### src/rtl/permute_pkg.sv
// Shared types and constants for the decoder inverse-pi stage.
// Holds slice width, default frame length, FSM states and the buffer slot layout.
// inv_pi_src gives, for each output bit, the input bit it is taken from.
package permute_pkg;

  localparam int SLICE_W   = 25;
  localparam int LINES_DEF = 64;
  localparam int CNT_W     = 7;
  localparam int IDX_W     = 6;

  typedef enum logic [1:0] {
    ST_IDLE,
    ST_RUN,
    ST_DRAIN,
    ST_DONE
  } state_t;

  typedef struct packed {
    logic [SLICE_W-1:0] data;
    logic [IDX_W-1:0]   index;
    logic               last;
  } slot_t;

  // Output bit u + 5v is sourced from input bit v + 5*((2*(u - v)) mod 5).
  // The +5 keeps the difference non-negative before the modulo.
  function automatic int inv_pi_src(input int k);
    int u;
    int v;
    u = k % 5;
    v = k / 5;
    return v + 5 * ((2 * (u - v + 5)) % 5);
  endfunction

endpackage

### src/rtl/inv_permutation.sv
// Purpose: inverse pi lane permutation of one 25-bit slice (pure wiring).
// Latency: combinational, zero cycles.
// Backpressure: none; the instantiating block owns flow control.
module inv_permutation
  import permute_pkg::*;
(
  input  logic [SLICE_W-1:0] src,
  output logic [SLICE_W-1:0] dst
);

  genvar k;
  for (k = 0; k < SLICE_W; k++) begin : g_bit
    localparam int SRC_BIT = inv_pi_src(k);
    assign dst[k] = src[SRC_BIT];
  end

endmodule

### src/rtl/inv_permute_unit.sv
// Purpose: frame-level inverse pi stage; permutes LINES slices and tags index/last.
// Latency: one cycle from input acceptance to out_valid when the buffer is empty.
// Backpressure: 2-entry skid buffer; in_ready is registered, no path from out_ready.
module inv_permute_unit
  import permute_pkg::*;
#(
  parameter int LINES = LINES_DEF
) (
  input  logic               clk,
  input  logic               rst,
  input  logic               start,
  input  logic               in_valid,
  output logic               in_ready,
  input  logic [SLICE_W-1:0] in_data,
  output logic               out_valid,
  input  logic               out_ready,
  output logic [SLICE_W-1:0] out_data,
  output logic [IDX_W-1:0]   out_index,
  output logic               out_last,
  output logic               busy,
  output logic               done
);

  localparam logic [CNT_W-1:0] LINES_C = CNT_W'(LINES);
  localparam logic [CNT_W-1:0] LAST_C  = CNT_W'(LINES - 1);

  state_t             state;
  logic [CNT_W-1:0]   in_count;
  logic [CNT_W-1:0]   out_count;
  logic [CNT_W-1:0]   out_count_nxt;
  slot_t              slot_q [2];
  logic               wr_ptr;
  logic               rd_ptr;
  logic [1:0]         entries;
  logic [1:0]         entries_nxt;
  logic               push;
  logic               pop;
  logic [SLICE_W-1:0] perm_data;
  slot_t              wr_slot;

  inv_permutation u_inv_permutation (
    .src (in_data),
    .dst (perm_data)
  );

  assign out_valid = (entries != 2'd0);
  assign out_data  = slot_q[rd_ptr].data;
  assign out_index = slot_q[rd_ptr].index;
  assign out_last  = slot_q[rd_ptr].last;

  // Handshakes and next-cycle occupancy; in_ready is only ever high in RUN.
  always_comb begin
    push          = in_valid && in_ready;
    pop           = out_valid && out_ready;
    entries_nxt   = entries + 2'(push) - 2'(pop);
    out_count_nxt = out_count + CNT_W'(pop);
    wr_slot.data  = perm_data;
    wr_slot.index = in_count[IDX_W-1:0];
    wr_slot.last  = (in_count == LAST_C);
  end

  // Frame FSM, counters, skid buffer and registered status outputs.
  always_ff @(posedge clk or negedge rst) begin
    if (!rst) begin
      state     <= ST_IDLE;
      in_count  <= '0;
      out_count <= '0;
      entries   <= '0;
      wr_ptr    <= 1'b0;
      rd_ptr    <= 1'b0;
      slot_q[0] <= '0;
      slot_q[1] <= '0;
      in_ready  <= 1'b0;
      busy      <= 1'b0;
      done      <= 1'b0;
    end else begin
      done    <= 1'b0;
      entries <= entries_nxt;
      if (push) begin
        slot_q[wr_ptr] <= wr_slot;
        wr_ptr         <= ~wr_ptr;
      end
      if (pop) begin
        rd_ptr    <= ~rd_ptr;
        out_count <= out_count_nxt;
      end
      unique case (state)
        ST_IDLE: begin
          if (start) begin
            state     <= ST_RUN;
            in_count  <= '0;
            out_count <= '0;
            busy      <= 1'b1;
            in_ready  <= 1'b1;
          end
        end
        ST_RUN: begin
          if (push) begin
            in_count <= in_count + CNT_W'(1);
          end
          if (push && in_count == LAST_C) begin
            state    <= ST_DRAIN;
            in_ready <= 1'b0;
          end else begin
            in_ready <= (entries_nxt != 2'd2);
          end
        end
        ST_DRAIN: begin
          if (entries_nxt == 2'd0 && out_count_nxt == LINES_C) begin
            state <= ST_DONE;
            busy  <= 1'b0;
            done  <= 1'b1;
          end
        end
        ST_DONE: begin
          state <= ST_IDLE;
        end
        default: begin
          state <= ST_IDLE;
        end
      endcase
    end
  end

endmodule
### config.mk
export PLATFORM = asap7
export DESIGN_NAME = inv_permute_unit
export DESIGN_NICKNAME = d
export VERILOG_FILES = /design/src/rtl/permute_pkg.sv /design/src/rtl/inv_permutation.sv /design/src/rtl/inv_permute_unit.sv
export SDC_FILE = /design/constraint.sdc
export NUM_CORES = 1
export LEC_CHECK = 0
export ABC_CLOCK_PERIOD_IN_PS = 170
export BUFFER_PORTS_ARGS = -buffer_cell BUFx2_ASAP7_75t_R
export CAP_MARGIN = 10
export CELL_PAD_IN_SITES_DETAIL_PLACEMENT = 0
export CELL_PAD_IN_SITES_GLOBAL_PLACEMENT = 2
export CORE_MARGIN = 1
export CORE_UTILIZATION = 35
export CORNER = BC
export CTS_CLUSTER_DIAMETER = 8
export CTS_CLUSTER_SIZE = 24
export DETAILED_ROUTE_END_ITERATION = 6
export PLACE_DENSITY = 0.81
export SYNTH_ARGS = -nofsm -noshare
export SYNTH_HDL_FRONTEND = slang
export SYNTH_SLANG_ARGS = --single-unit
### constraint.sdc
# times in ps, capacitances in fF
create_clock -name clk -period 170 [get_ports clk]
set_clock_uncertainty 20 [all_clocks]
set_input_delay 0 -clock clk [delete_from_list [all_inputs] [get_ports clk]]
set_output_delay 0 -clock clk [all_outputs]
set_load 5 [all_outputs]
# Word level (Yosys, flattened, before mapping)
# Index checks and enable logic that the tools add are counted.
[totals]
out_inout_bits = 36
ff_bits = 87
in_bits = 30
[classes]
n_mux = 23
addsub = 4
reduce_logical = 14
order_cmp = 3
eq_ne = 10
bitwise = 4
[ops]
columns = ["op", "n"]
rows = [
  ["$mux W32", 4],
  ["$bwmux W64", 1],
  ["$mux W7", 5],
  ["$demux W32 S1", 1],
  ["$pmux W7 S2", 1],
  ["$ne A2 B2 Y1 const B", 5],
  ["$reduce_and A3 Y1", 3],
  ["$pmux W2 S4", 1],
  ["$add A7 B1 Y7", 1],
  ["$add A7 B1 Y7 const B", 1],
  ["$eq A7 B6 Y1 const B", 1],
  ["$eq A7 B7 Y1 const B", 1],
  ["$mux W2", 3],
  ["$reduce_bool A2 Y1", 3],
  ["$logic_and A1 B1 Y1", 5],
  ["$mux W1", 5],
  ["$eq A2 B2 Y1 const B", 2],
  ["$ge A2 B2 Y1 const B", 2],
  ["$logic_not A2 Y1", 2],
  ["$not A1 Y2", 2],
  ["$pmux W1 S2", 2],
  ["$add A2 B1 Y2", 1],
  ["$eq A2 B1 Y1 const B", 1],
  ["$lt A2 B1 Y1 const B", 1],
  ["other kinds (3)", 4],
]

# Depth between registers and ports, before layout
# Gate-level depths: netlist (run 1).
[logic_depth]
word_depth = 7
mapped_depth = 7
mapped_depth_nobuf = 5

# Cells and area by module
# From an unflattened synthesis (run 1), not the netlist that was laid out.
[hier_totals]
hier_cells = 470
hier_area_um2 = 66.062
[by_module_without_submodules]
columns = ["mod", "cells_each", "area_per_inst_um2", "n_inst"]
rows = [
  ["inv_permute_unit", 445, 64.239, 1],
  ["inv_permutation", 25, 1.822, 1],
]

# Least setup slack after synthesis (run 1)
# OpenSTA, ideal clock, no wires.
[synth_path]
kind = "flip-flop to flip-flop"
start = "reg in_ready"
end = "reg slot_q[32] in the netlist's numbering"
path_slack_ps = -23.4
t_arrival_ps = 158.7
path_buffers = 1
path_stages_with_launch = 7
cell_sequence = "DFFASRHQNx1 INVx4 AND2x2 NAND2x1 BUFx2 NAND2x1 OA21x2"
[synth_between]
elab_chain_cells = 1
[synth_rtl]
columns = ["item", "line", "rtl"]
rows = [
  ["start: declaration", "inv_permute_unit.sv:13", "output logic in_ready,"],
  ["start signal: assignment", "inv_permute_unit.sv:105", "in_ready <= (entries_nxt != 2'd2);"],
  ["$logic_and A1 B1 Y1", "inv_permute_unit.sv:53", "push = in_valid && in_ready;"],
  ["end signal: indexed assignment", "inv_permute_unit.sv:80", "slot_q[wr_ptr] <= wr_slot;"],
  ["end: declaration", "inv_permute_unit.sv:31", "slot_t slot_q [2];"],
]
# No other way between the ends.
# A chain may end at the register's enable or synchronous reset.

# Final worst setup path (run 1)
[layout_path]
start = "reg rd_ptr"
end = "out out_data[5]"
[layout_between]
elab_chain_cells = 4
[layout_rtl]
columns = ["item", "line", "rtl"]
rows = [
  ["start: declaration", "inv_permute_unit.sv:33", "logic rd_ptr;"],
  ["start signal: assignment", "inv_permute_unit.sv:84", "rd_ptr <= ~rd_ptr;"],
  ["$not A1 Y2 (implied by the code)", "inv_permute_unit.sv:47", "assign out_data = slot_q[rd_ptr].data;"],
  ["$mux W32 (3 in a row)", "n/a", ""],
  ["end: declaration", "inv_permute_unit.sv:17", "output logic [SLICE_W-1:0] out_data,"],
]
# No other way between the ends. The select of a mux whose other input is x is not followed.

==> run_results.csv, run 1 <==
group,metric,value,unit
logic_synthesis,ys.flop_type,"DFFASRHQNx1",
clock_tree,h-tree-depth,3,
setup_path,ff2ff_path_depth,5,
setup_path,r2r-end,"out_count[6]",
layout,ff_latch_area,33.0,sq um
min_path,hp-class,"in -> reg",
timing,tightest_slew,79.3,ps
logic_synthesis,syn_inst,439,
run_status,violations,"setup timing",
floorplanning,die_w,15.4,um
logic_synthesis,ys_warn_count,1,
logic_synthesis,synth_seq_area_share,52.3,%
pwr,power.density,56900,nW/um^2
placed_design,port_buffers,65,
placed_design,dp_hpwl,894,um
grt,grt_pass1_wl,2.44,mm
setup_path,startpoint,"rd_ptr",
clock_tree,cts_buffers,9,
setup_path,cp.arrival,183,ps
setup_path,crit_chain,"BUFx6f, BUFx12f, NAND2x2, OA21x2, BUFx6f",
logic_synthesis,yosysUniqueCellTypes,30,
min_path,min_path_cells,7,
min_path,hold_end,"slot_q[58]",
clock_tree,numClockSinks,87,
floorplanning,die-area,238,sq um
grt,grt_max_degree,35,
layout,fillers,918,
timing,finalCriticalPeriod,203,ps
logic_synthesis,ys_seq_elements,87,
placed_design,placedCellCount,707,
run,cap_violations,0,
setup_path,startpoint_type,"flop",
logic_synthesis,synth_largest_area_cell,"DFFASRHQNx1",
setup_path,critPathMaxFanout,8,
setup_path,reg2reg_from,"entries[1]",
layout,instances_no_fill,902,
clock_tree,cts_tree,"done",
drt,wl_per_cell,1.72,um
floorplanning,ios,66,
floorplanning,num_rows,49,
layout,drive_gt1_share,55.0,%
layout,multi_input_area,30.4,sq um
setup_path,worst-path-buf-inv,3,
timing,fin_ws,-32.5,ps
logic_synthesis,synthArstFlopShare,100,%
drt,drc_errors,0,
drt,wl,1.56,mm
clock_tree,path_clk_slew,20,ps
clock_tree,root_buffer,"BUFx4",
floorplanning,coreArea,177,sq um
floorplanning,fp.dieH,15.4,um
min_path,holdCritStartpoint,"in_data[13]",
timing,slew_headroom,75.2,%
logic_synthesis,synth_top_area_share,52.3,%
setup_path,required,150,ps
setup_path,cp_top_family,"buffers and inverters",
logic_synthesis,synth_area_leaders,"DFFASRHQNx1 (52%), AO21x1 (8.6%), OA21x2 (8.1%), NAND2x1 (6.7%), AND2x2 (5.0%)",
layout,syn_to_final_growth,59.6,%
timing,fin_crit_sh,119,%
pwr,power.ir.vdd_worst,13.0,mV
logic_synthesis,synth_area,63.1,sq um
drt,vias_per_cell,5.87,
drt,ant_nets,0,
timing,maxSlewViolCount,0,
timing,max_freq,4940,MHz
drt,drtPass1Iterations,4,
clock_tree,clockBufferDepth,2,
grt,gr-total-overflow,0,
timing,setup_viol,111,
logic_synthesis,synthTopCellsByCount,"DFFASRHQNx1 (87), AO21x1 (62), INVx1 (50), OA21x2 (50), NAND2x1 (48)",
timing,hold_violations,0,
grt,grt_pass1_vias,4993,
setup_path,critPathMaxStageDelay,47,ps
grt,grtUsageTotal,7.88,%
layout,final_core_util,56.8,%
setup_path,path_common_cell,"BUFx6f",
logic_synthesis,yosysMostFrequentCell,"DFFASRHQNx1",
clock_tree,clk_latency,48,ps
floorplanning,start_util,35.6,%
run_status,outcome,"finished with violations",
drt,drt_iter0_drc,86,
placed_design,gp_congestion,0.552,
timing,rsz0062_at_grt,"yes",
pwr,power,5.73,mW
layout,diodes,0,
setup_path,path_class,"reg -> out",
setup_path,worstSetupEndpointType,"primary output",
layout,nets,829,
logic_synthesis,syn_area_per_cell,0.144,sq um
setup_path,slowest_stage,"DFFASRHQNx1",
drt,num_vias,5293,
setup_path,r2r_slack,-23,ps
timing,whs,3.33,ps
pwr,leakage,59.0,nW
[flip-flops by register name, summed over array words and instances (netlist names)]
register,cells
busy,1
done,1
entries,2
in_count,7
in_ready,1
out_count,7
rd_ptr,1
slot_q,64
state,2
wr_ptr,1
[cell usage in the layout, fill, tap and decap left out, types with 7 or more instances in the layout]
cell / Yosys / routed
OA21x2: 50 / 50
DFFASRHQNx1: 87 / 87
AND2x4: 0 / 29
AND3x1: 9 / 7
TIEHIx1: 1 / 87
INVx1: 50 / 48
BUFx6f: 2 / 53
NAND2x2: 0 / 19
BUFx3: 2 / 38
NOR2x2: 1 / 17
NOR2x1: 28 / 12
AND2x2: 36 / 7
OR3x1: 13 / 13
AO21x1: 62 / 62
BUFx4f: 0 / 9
BUFx2: 19 / 181
BUFx4: 0 / 9
NAND2x1: 48 / 29
[tightest hold or removal path: cells and delay by family]
kind                   cells  cell delay (ps)
buffers and inverters      6               71
AO/OA/AOI/OAI              1               14
[area by class of cell]
cell class | count | area share [%]
clock inverter | 1 | 0.0869
tap | 98 | 2.84
timing repair buffer | 283 | 26.2
multi-input combinational | 280 | 30.2
sequential | 87 | 32.7
inverter | 51 | 2.30
clock buffer | 15 | 1.82
tie | 87 | 3.78
[stage by stage]
step | TNS (ps) | setup WS [ps] | area (sq um)
2_1_floorplan | -350 | -21.6 | 67.9
3_3_place_gp | -424 | -19.0 | 77.3
3_5_place_dp | -511 | -20.8 | 77.3
4_1_cts | -1444 | -29.5 | 97.1
5_1_grt | -2208 | -37.8 | 101
6_report | -1642 | -32.5 | 101
[worst max-delay path by stage]
| stage | end | slack, ps | cells past startpoint |
|---|---|---|---|
| 6_report | out_data[5] | -33 | 5 |
| 5_1_grt | out_index[1] | -38 | 5 |
| 4_1_cts | out_index[0] | -29 | 5 |
| 3_5_place_dp | out_count[6] | -21 | 5 |
| 3_3_place_gp | out_count[6] | -19 | 5 |
| 2_1_floorplan | state[0] | -22 | 6 |
[repair_timing]
action | CTS | global route
hold buffers | 146 | 0
hold endpoints to repair | 168 | 0
setup buffers | 16 | 6
setup endpoints to repair | 90 | 116
cloned | 9 | 4
pin swaps | 56 | 36
resized for setup | 149 | 64
[power by group]
group | switching [mW] | internal (mW)
clock | 0.262 | 0.271
combinational | 1.64 | 1.99
sequential | 0.289 | 1.28
total | 2.19 | 3.54
[logic make-up after synthesis]
family	synth area share, %
compound gates	18.7
xor+xnor	1.32
other cells	0.0693
simple gates	21.1
buf+inv	6.54
flops	52.3
[per-layer routing]
metal  GRT usage, %  vias to the layer above  wire (um)  part of all wire [%]
M1                -                     2054          -                     -
M6                0                        0          0                     0
M5             2.37                        0         39                   2.5
M4             1.58                       41        107                   6.9
M3             16.1                      249        786                    51
M7                0                        -          0                     0
M2             18.3                     2949        621                    40
(Power assumes the default switching activity.)
==> run 2, diff against run 1 <==
--- a/config.mk
+++ b/config.mk
@@ -17,6 +17,7 @@
 export CTS_CLUSTER_SIZE = 24
 export DETAILED_ROUTE_END_ITERATION = 6
 export PLACE_DENSITY = 0.81
+export SETUP_SLACK_MARGIN = 2.0
 export SYNTH_ARGS = -nofsm -noshare
 export SYNTH_HDL_FRONTEND = slang
 export SYNTH_SLANG_ARGS = --single-unit
==> run 2 against run 1 <==
The flow finishes with violations (hold timing, setup timing). Routed wire length grew 2.1%. Via count grew 0.53%. Hold slack lost 3.5 ps.
==> run_results.csv, run 2 (synthesis results as in run 1) <==
group,metric,value,unit
run_status,outcome,"finished with violations",
run_status,violations,"hold timing, setup timing",
pwr,power.ir.vdd_worst,12.2,mV
timing,tightest_slew,174,ps
clock_tree,cts_tree,"done",
setup_path,path_class,"reg -> out",
floorplanning,fp.dieH,15.4,um
timing,fin_tns_setup,-1652,ps
drt,wl_per_cell,1.76,um
placed_design,postPlaceCellArea,77.0,sq um
placed_design,placedCellCount,705,
drt,num_vias,5321,
drt,drc_errors,0,
timing,slew_headroom,45.8,%
floorplanning,die-area,238,sq um
layout,reg_top3,"slot_q (64), in_count (7), out_count (7)",
layout,instances_no_fill,903,
floorplanning,coreArea,177,sq um
grt,grt_pass1_vias,5197,
pwr,power.density,58200,nW/um^2
timing,hold_violations,2,
floorplanning,num_rows,49,
setup_path,required,150,ps
min_path,hp-class,"in -> async",
drt,ant_nets,0,
drt,drt_iter0_drc,112,
clock_tree,numClockSinks,87,
clock_tree,root_buffer,"BUFx4",
layout,ff_latch_area,33.0,sq um
layout,stdcell_area,103,sq um
layout,final_cell_mix,"BUFx2 (176), DFFASRHQNx1 (87), TIEHIx1 (87)",
clock_tree,h-tree-depth,3,
placed_design,dp_hpwl,857,um
layout,fillers,905,
timing,whs,-0.202,ps
setup_path,cp-endpoint,"out_data[23]",
placed_design,port_buffers,65,
setup_path,critPathMaxStageDelay,45,ps
setup_path,critPathMaxFanout,8,
drt,wl,1.59,mm
setup_path,ff2ff_path_depth,6,
setup_path,startpoint_type,"flop",
setup_path,path_common_cell,"BUFx6f",
run,cap_violations,0,
timing,setup_viol,113,
timing,finalCriticalPeriod,202,ps
layout,regMostFlops,"slot_q",
timing,fin_crit_sh,119,%
timing,max_freq,4960,MHz
setup_path,cp.arrival,182,ps
layout,layout_commonest_cell,"BUFx2",
layout,final_core_util,58.3,%
layout,multi_input_area,31.5,sq um
timing,rsz0062_at_grt,"yes",
setup_path,startpoint,"rd_ptr",
grt,grt_pass1_wl,2.58,mm
layout,diodes,0,
pwr,leakage,61.1,nW
setup_path,slowest_stage,"DFFASRHQNx1",
setup_path,r2r_slack,-23,ps
floorplanning,start_util,35.6,%
placed_design,dp_worst_setup_slack,-18.3,ps
grt,gr-total-overflow,0,
floorplanning,ios,66,
timing,fin_ws,-31.5,ps
grt,grtUsageTotal,8.36,%
setup_path,r2r-end,"in_ready",
layout,largest_reg_flops,64,
timing,maxSlewViolCount,0,
clock_tree,path_clk_slew,20,ps
clock_tree,clk_latency,48,ps
grt,grt_max_degree,88,
clock_tree,cts_buffers,9,
setup_path,crit_chain,"BUFx6f, BUFx12f, NAND2x1, OA21x2, BUFx6f",
floorplanning,die_w,15.4,um
placed_design,gp_congestion,0.535,
clock_tree,clockBufferDepth,2,
setup_path,reg2reg_from,"entries[0]",
layout,nets,830,
layout,drive_gt1_share,56.3,%
layout,syn_to_final_growth,63.6,%
drt,vias_per_cell,5.89,
setup_path,worstSetupEndpointType,"primary output",
drt,drtPass1Iterations,4,
[run 2: worst min path at each step]
| stage | end | cells after the start | slack, ps | startpoint |
|---|---|---|---|---|
| after floorplan | busy | 0 | -37 | rst |
| after global placement | slot_q[57] | 2 | -4 | in_data[3] |
| after detailed placement | slot_q[46] | 2 | -4 | in_data[11] |
| after CTS | slot_q[39] | 7 | 0.3 | in_data[0] |
| after global routing | slot_q[57] | 7 | 1 | in_data[3] |
| final | slot_q[26] | 7 | -0.2 | rst |
[run 2: repair_timing]
action / 4_1_cts / 5_1_grt
setup buffers: 18 / 8
pin swaps: 44 / 31
cloned: 17 / 1
hold endpoints to repair: 167 / 1
endpoints found under the setup margin: 102 / 116
hold buffers: 143 / 1
[run 2: final cells by class]
class	instances	area share, %
clock inverters	1	0.0706
clock buffers	15	1.92
repair buffers	282	26.9
flip-flops and latches	87	32.0
multi-input cells	282	30.5
well taps	98	2.77
tie cells	87	3.69
inverters	51	2.26
[run 2: per-stage QoR]
stage	hold slack [ps]	total power, mW
after floorplan	-36.9	3.60
after global placement	-4.02	4.18
after detailed placement	-3.98	4.19
after CTS	0.319	5.84
after global routing	1.06	6.20
final	-0.202	6.01
[run 2: where the power goes]
part           total, mW  internal [mW]  leakage [nW]  switching, mW
Combinational       3.86           2.15          49.3           1.71
Clock              0.556          0.295          1.69          0.261
Sequential          1.59           1.28          10.1          0.307
Total               6.01           3.73          61.1           2.28
[run 2: worst max-delay path: cells and delay by family (launching register included)]
family	cells	cell delay, ps
buffers and inverters	3	55
DFF	1	45
and+or+nand+nor	1	11
AOI/OAI and AO/OA	1	18
[run 2: routing by layer]
metal	GRT usage, %	vias to the layer above	wire, um
M7	0	-	0
M6	0	0	0
M5	2.66	0	48
M4	1.91	46	115
M3	16.8	243	797
M2	19.5	2973	625
M1	-	2059	-
==> run 3, diff against run 2 <==
--- a/config.mk
+++ b/config.mk
@@ -5,7 +5,6 @@
 export SDC_FILE = /design/constraint.sdc
 export NUM_CORES = 1
 export LEC_CHECK = 0
-export ABC_CLOCK_PERIOD_IN_PS = 170
 export BUFFER_PORTS_ARGS = -buffer_cell BUFx2_ASAP7_75t_R
 export CAP_MARGIN = 10
 export CELL_PAD_IN_SITES_DETAIL_PLACEMENT = 0
@@ -20,4 +19,6 @@
 export SETUP_SLACK_MARGIN = 2.0
 export SYNTH_ARGS = -nofsm -noshare
 export SYNTH_HDL_FRONTEND = slang
+export SYNTH_HIERARCHICAL = 1
+export SYNTH_MINIMUM_KEEP_SIZE = 0
 export SYNTH_SLANG_ARGS = --single-unit
==> run 3 against run 2 <==
The run ends with setup timing unresolved. Cell count grew 3.9%. Critical path depth did not move. Core utilization decreased by 0.76 points. Highest routed layer unchanged. Sequential cell count stayed put. Clock power decreased by 14%. Global-route usage increased by 0.075 points. Combinational power grew 5%. Area after synthesis rose by 4.7%. Routed wire length increased by 3.8%.
==> run_results.csv, run 3 <==
group,metric,value,unit
run_status,outcome,"finished with violations",
run_status,violations,"setup timing",
min_path,hp-class,"in -> reg",
drt,wl,1.65,mm
clock_tree,cts_tree,"done",
placed_design,dp_worst_setup_slack,-36.6,ps
layout,final_core_util,57.5,%
layout,instances_no_fill,938,
layout,multi_input_area,32.0,sq um
floorplanning,die_w,15.7,um
logic_synthesis,ys_seq_elements,87,
layout,layout_commonest_cell,"BUFx2",
layout,nets,863,
setup_path,worstSetupEndpointType,"primary output",
floorplanning,die-area,248,sq um
timing,slew_headroom,76.3,%
timing,hold_violations,0,
setup_path,startpoint,"rd_ptr",
logic_synthesis,yosysMostFrequentCell,"DFFASRHQNx1",
layout,syn_to_final_growth,60.5,%
logic_synthesis,synth_top_area_share,49.9,%
clock_tree,root_buffer,"BUFx4",
logic_synthesis,syn_inst,470,
timing,fin_crit_sh,121,%
logic_synthesis,syn_area_per_cell,0.141,sq um
timing,setup_viol,113,
grt,grt_max_degree,29,
logic_synthesis,ys.flop_type,"DFFASRHQNx1",
setup_path,path_class,"reg -> out",
layout,largest_reg_flops,64,
pwr,leakage,63.8,nW
timing,fin_ws,-35.7,ps
setup_path,reg2reg_from,"out_count[1]",
timing,whs,1.84,ps
timing,tightest_slew,75.8,ps
setup_path,r2r-end,"busy",
timing,fin_tns_setup,-2453,ps
floorplanning,coreArea,184,sq um
logic_synthesis,synth_area,66.1,sq um
grt,grt_pass1_wl,2.67,mm
setup_path,ff2ff_path_depth,6,
setup_path,critPathMaxFanout,8,
placed_design,dp_hpwl,937,um
timing,maxSlewViolCount,0,
min_path,holdCritStartpoint,"in_data[18]",
drt,num_vias,5472,
layout,drive_gt1_share,58.9,%
logic_synthesis,synth_largest_area_cell,"DFFASRHQNx1",
clock_tree,numClockSinks,87,
grt,grt_pass1_vias,5492,
drt,drtPass1Iterations,3,
drt,vias_per_cell,5.83,
clock_tree,clockBufferDepth,2,
setup_path,r2r_slack,-35,ps
run,cap_violations,0,
logic_synthesis,yosysUniqueCellTypes,34,
floorplanning,num_rows,50,
logic_synthesis,synth_seq_area_share,49.9,%
drt,drc_errors,0,
layout,ff_latch_area,33.0,sq um
drt,ant_nets,0,
layout,fillers,886,
layout,stdcell_area,106,sq um
drt,drt_iter0_drc,87,
min_path,min_path_cells,7,
clock_tree,path_clk_slew,22,ps
pwr,power.density,57500,nW/um^2
timing,rsz0062_at_grt,"yes",
pwr,power,6.10,mW
setup_path,startpoint_type,"flop",
grt,gr-total-overflow,0,
floorplanning,ios,66,
logic_synthesis,synth_area_leaders,"DFFASRHQNx1 (50%), AO21x1 (7.5%), OA21x2 (7.1%), NAND2x1 (6.6%), BUFx2 (5.3%)",
clock_tree,cts_buffers,9,
floorplanning,start_util,35.8,%
layout,diodes,0,
placed_design,placedCellCount,729,
placed_design,port_buffers,65,
placed_design,gp_congestion,0.548,
logic_synthesis,synthTopCellsByCount,"DFFASRHQNx1 (87), AO21x1 (57), NAND2x1 (50)",
timing,max_freq,4860,MHz
logic_synthesis,ys_warn_count,33,
setup_path,required,150,ps
logic_synthesis,synthArstFlopShare,100,%
drt,wl_per_cell,1.76,um
layout,reg_top3,"slot_q (64), in_count (7), out_count (7)",
pwr,power.ir.vdd_worst,11.9,mV
placed_design,postPlaceCellArea,80.6,sq um
clock_tree,h-tree-depth,3,
min_path,hold_end,"slot_q[56]",
layout,regMostFlops,"slot_q",
setup_path,cp.arrival,186,ps
clock_tree,clk_latency,49,ps
floorplanning,fp.dieH,15.7,um
grt,grtUsageTotal,8.43,%
timing,finalCriticalPeriod,206,ps
layout,final_cell_mix,"BUFx2 (192), DFFASRHQNx1 (87), TIEHIx1 (87)",
[run 3: worst max path at each step]
stage	end	slack, ps	cells after the start
2_1_floorplan	busy	-46	6
3_3_place_gp	state[0]	-34	5
3_5_place_dp	state[0]	-37	5
4_1_cts	busy	-36	6
5_1_grt	busy	-41	6
6_report	out_index[4]	-36	5
[run 3: metal layers]
metal	routed length [um]	track usage, %	share of wire (%)	up-vias
M3	869	18.1	53	219
M4	114	1.92	6.9	48
M6	0	0	0	0
M7	0	0	0	-
M1	-	-	-	2124
M2	621	18.7	38	3081
M5	42	2.14	2.6	0
[run 3: logic make-up after synthesis]
family                    Yosys count  synth area share [%]
AOI/OAI and AO/OA                 125                  19.0
xor gates and xnor gates            5                  1.21
DFF                                87                  49.9
buffers and inverters             100                  8.92
other                               1                0.0662
and+or+nand+nor                   152                  20.9
[run 3: repair_timing]
action                                 CTS  global route
pin swaps                               47            21
gates cloned                            14             2
endpoints found under the hold margin  170            35
hold buffers                           154             7
setup buffers                           10            10
gates resized for setup                180            51
setup endpoints to repair              114           117
[run 3: power by group]
| part | switching [mW] | total (mW) | internal (mW) | leakage [nW] |
|---|---|---|---|---|
| combinational | 1.80 | 4.04 | 2.24 | 52.4 |
| sequential | 0.312 | 1.58 | 1.27 | 10.1 |
| clock | 0.291 | 0.480 | 0.189 | 1.29 |
| total | 2.40 | 6.10 | 3.70 | 63.8 |
[run 3: critical path: stages, from the launching register on]
cell	delay, ps
DFFASRHQNx1	45
BUFx6f	22
BUFx12f	20
NAND2x2	8
OA21x2	19
BUFx6f	14
[run 3: area by class of cell]
| class | count | area share [%] |
|---|---|---|
| Sequential cell | 87 | 31.1 |
| Multi-Input combinational cell | 284 | 30.2 |
| Tie cell | 87 | 3.59 |
| Clock inverter | 6 | 0.481 |
| Tap cell | 100 | 2.75 |
| Clock buffer | 10 | 1.09 |
| Inverter | 51 | 2.21 |
| Timing Repair Buffer | 313 | 28.6 |
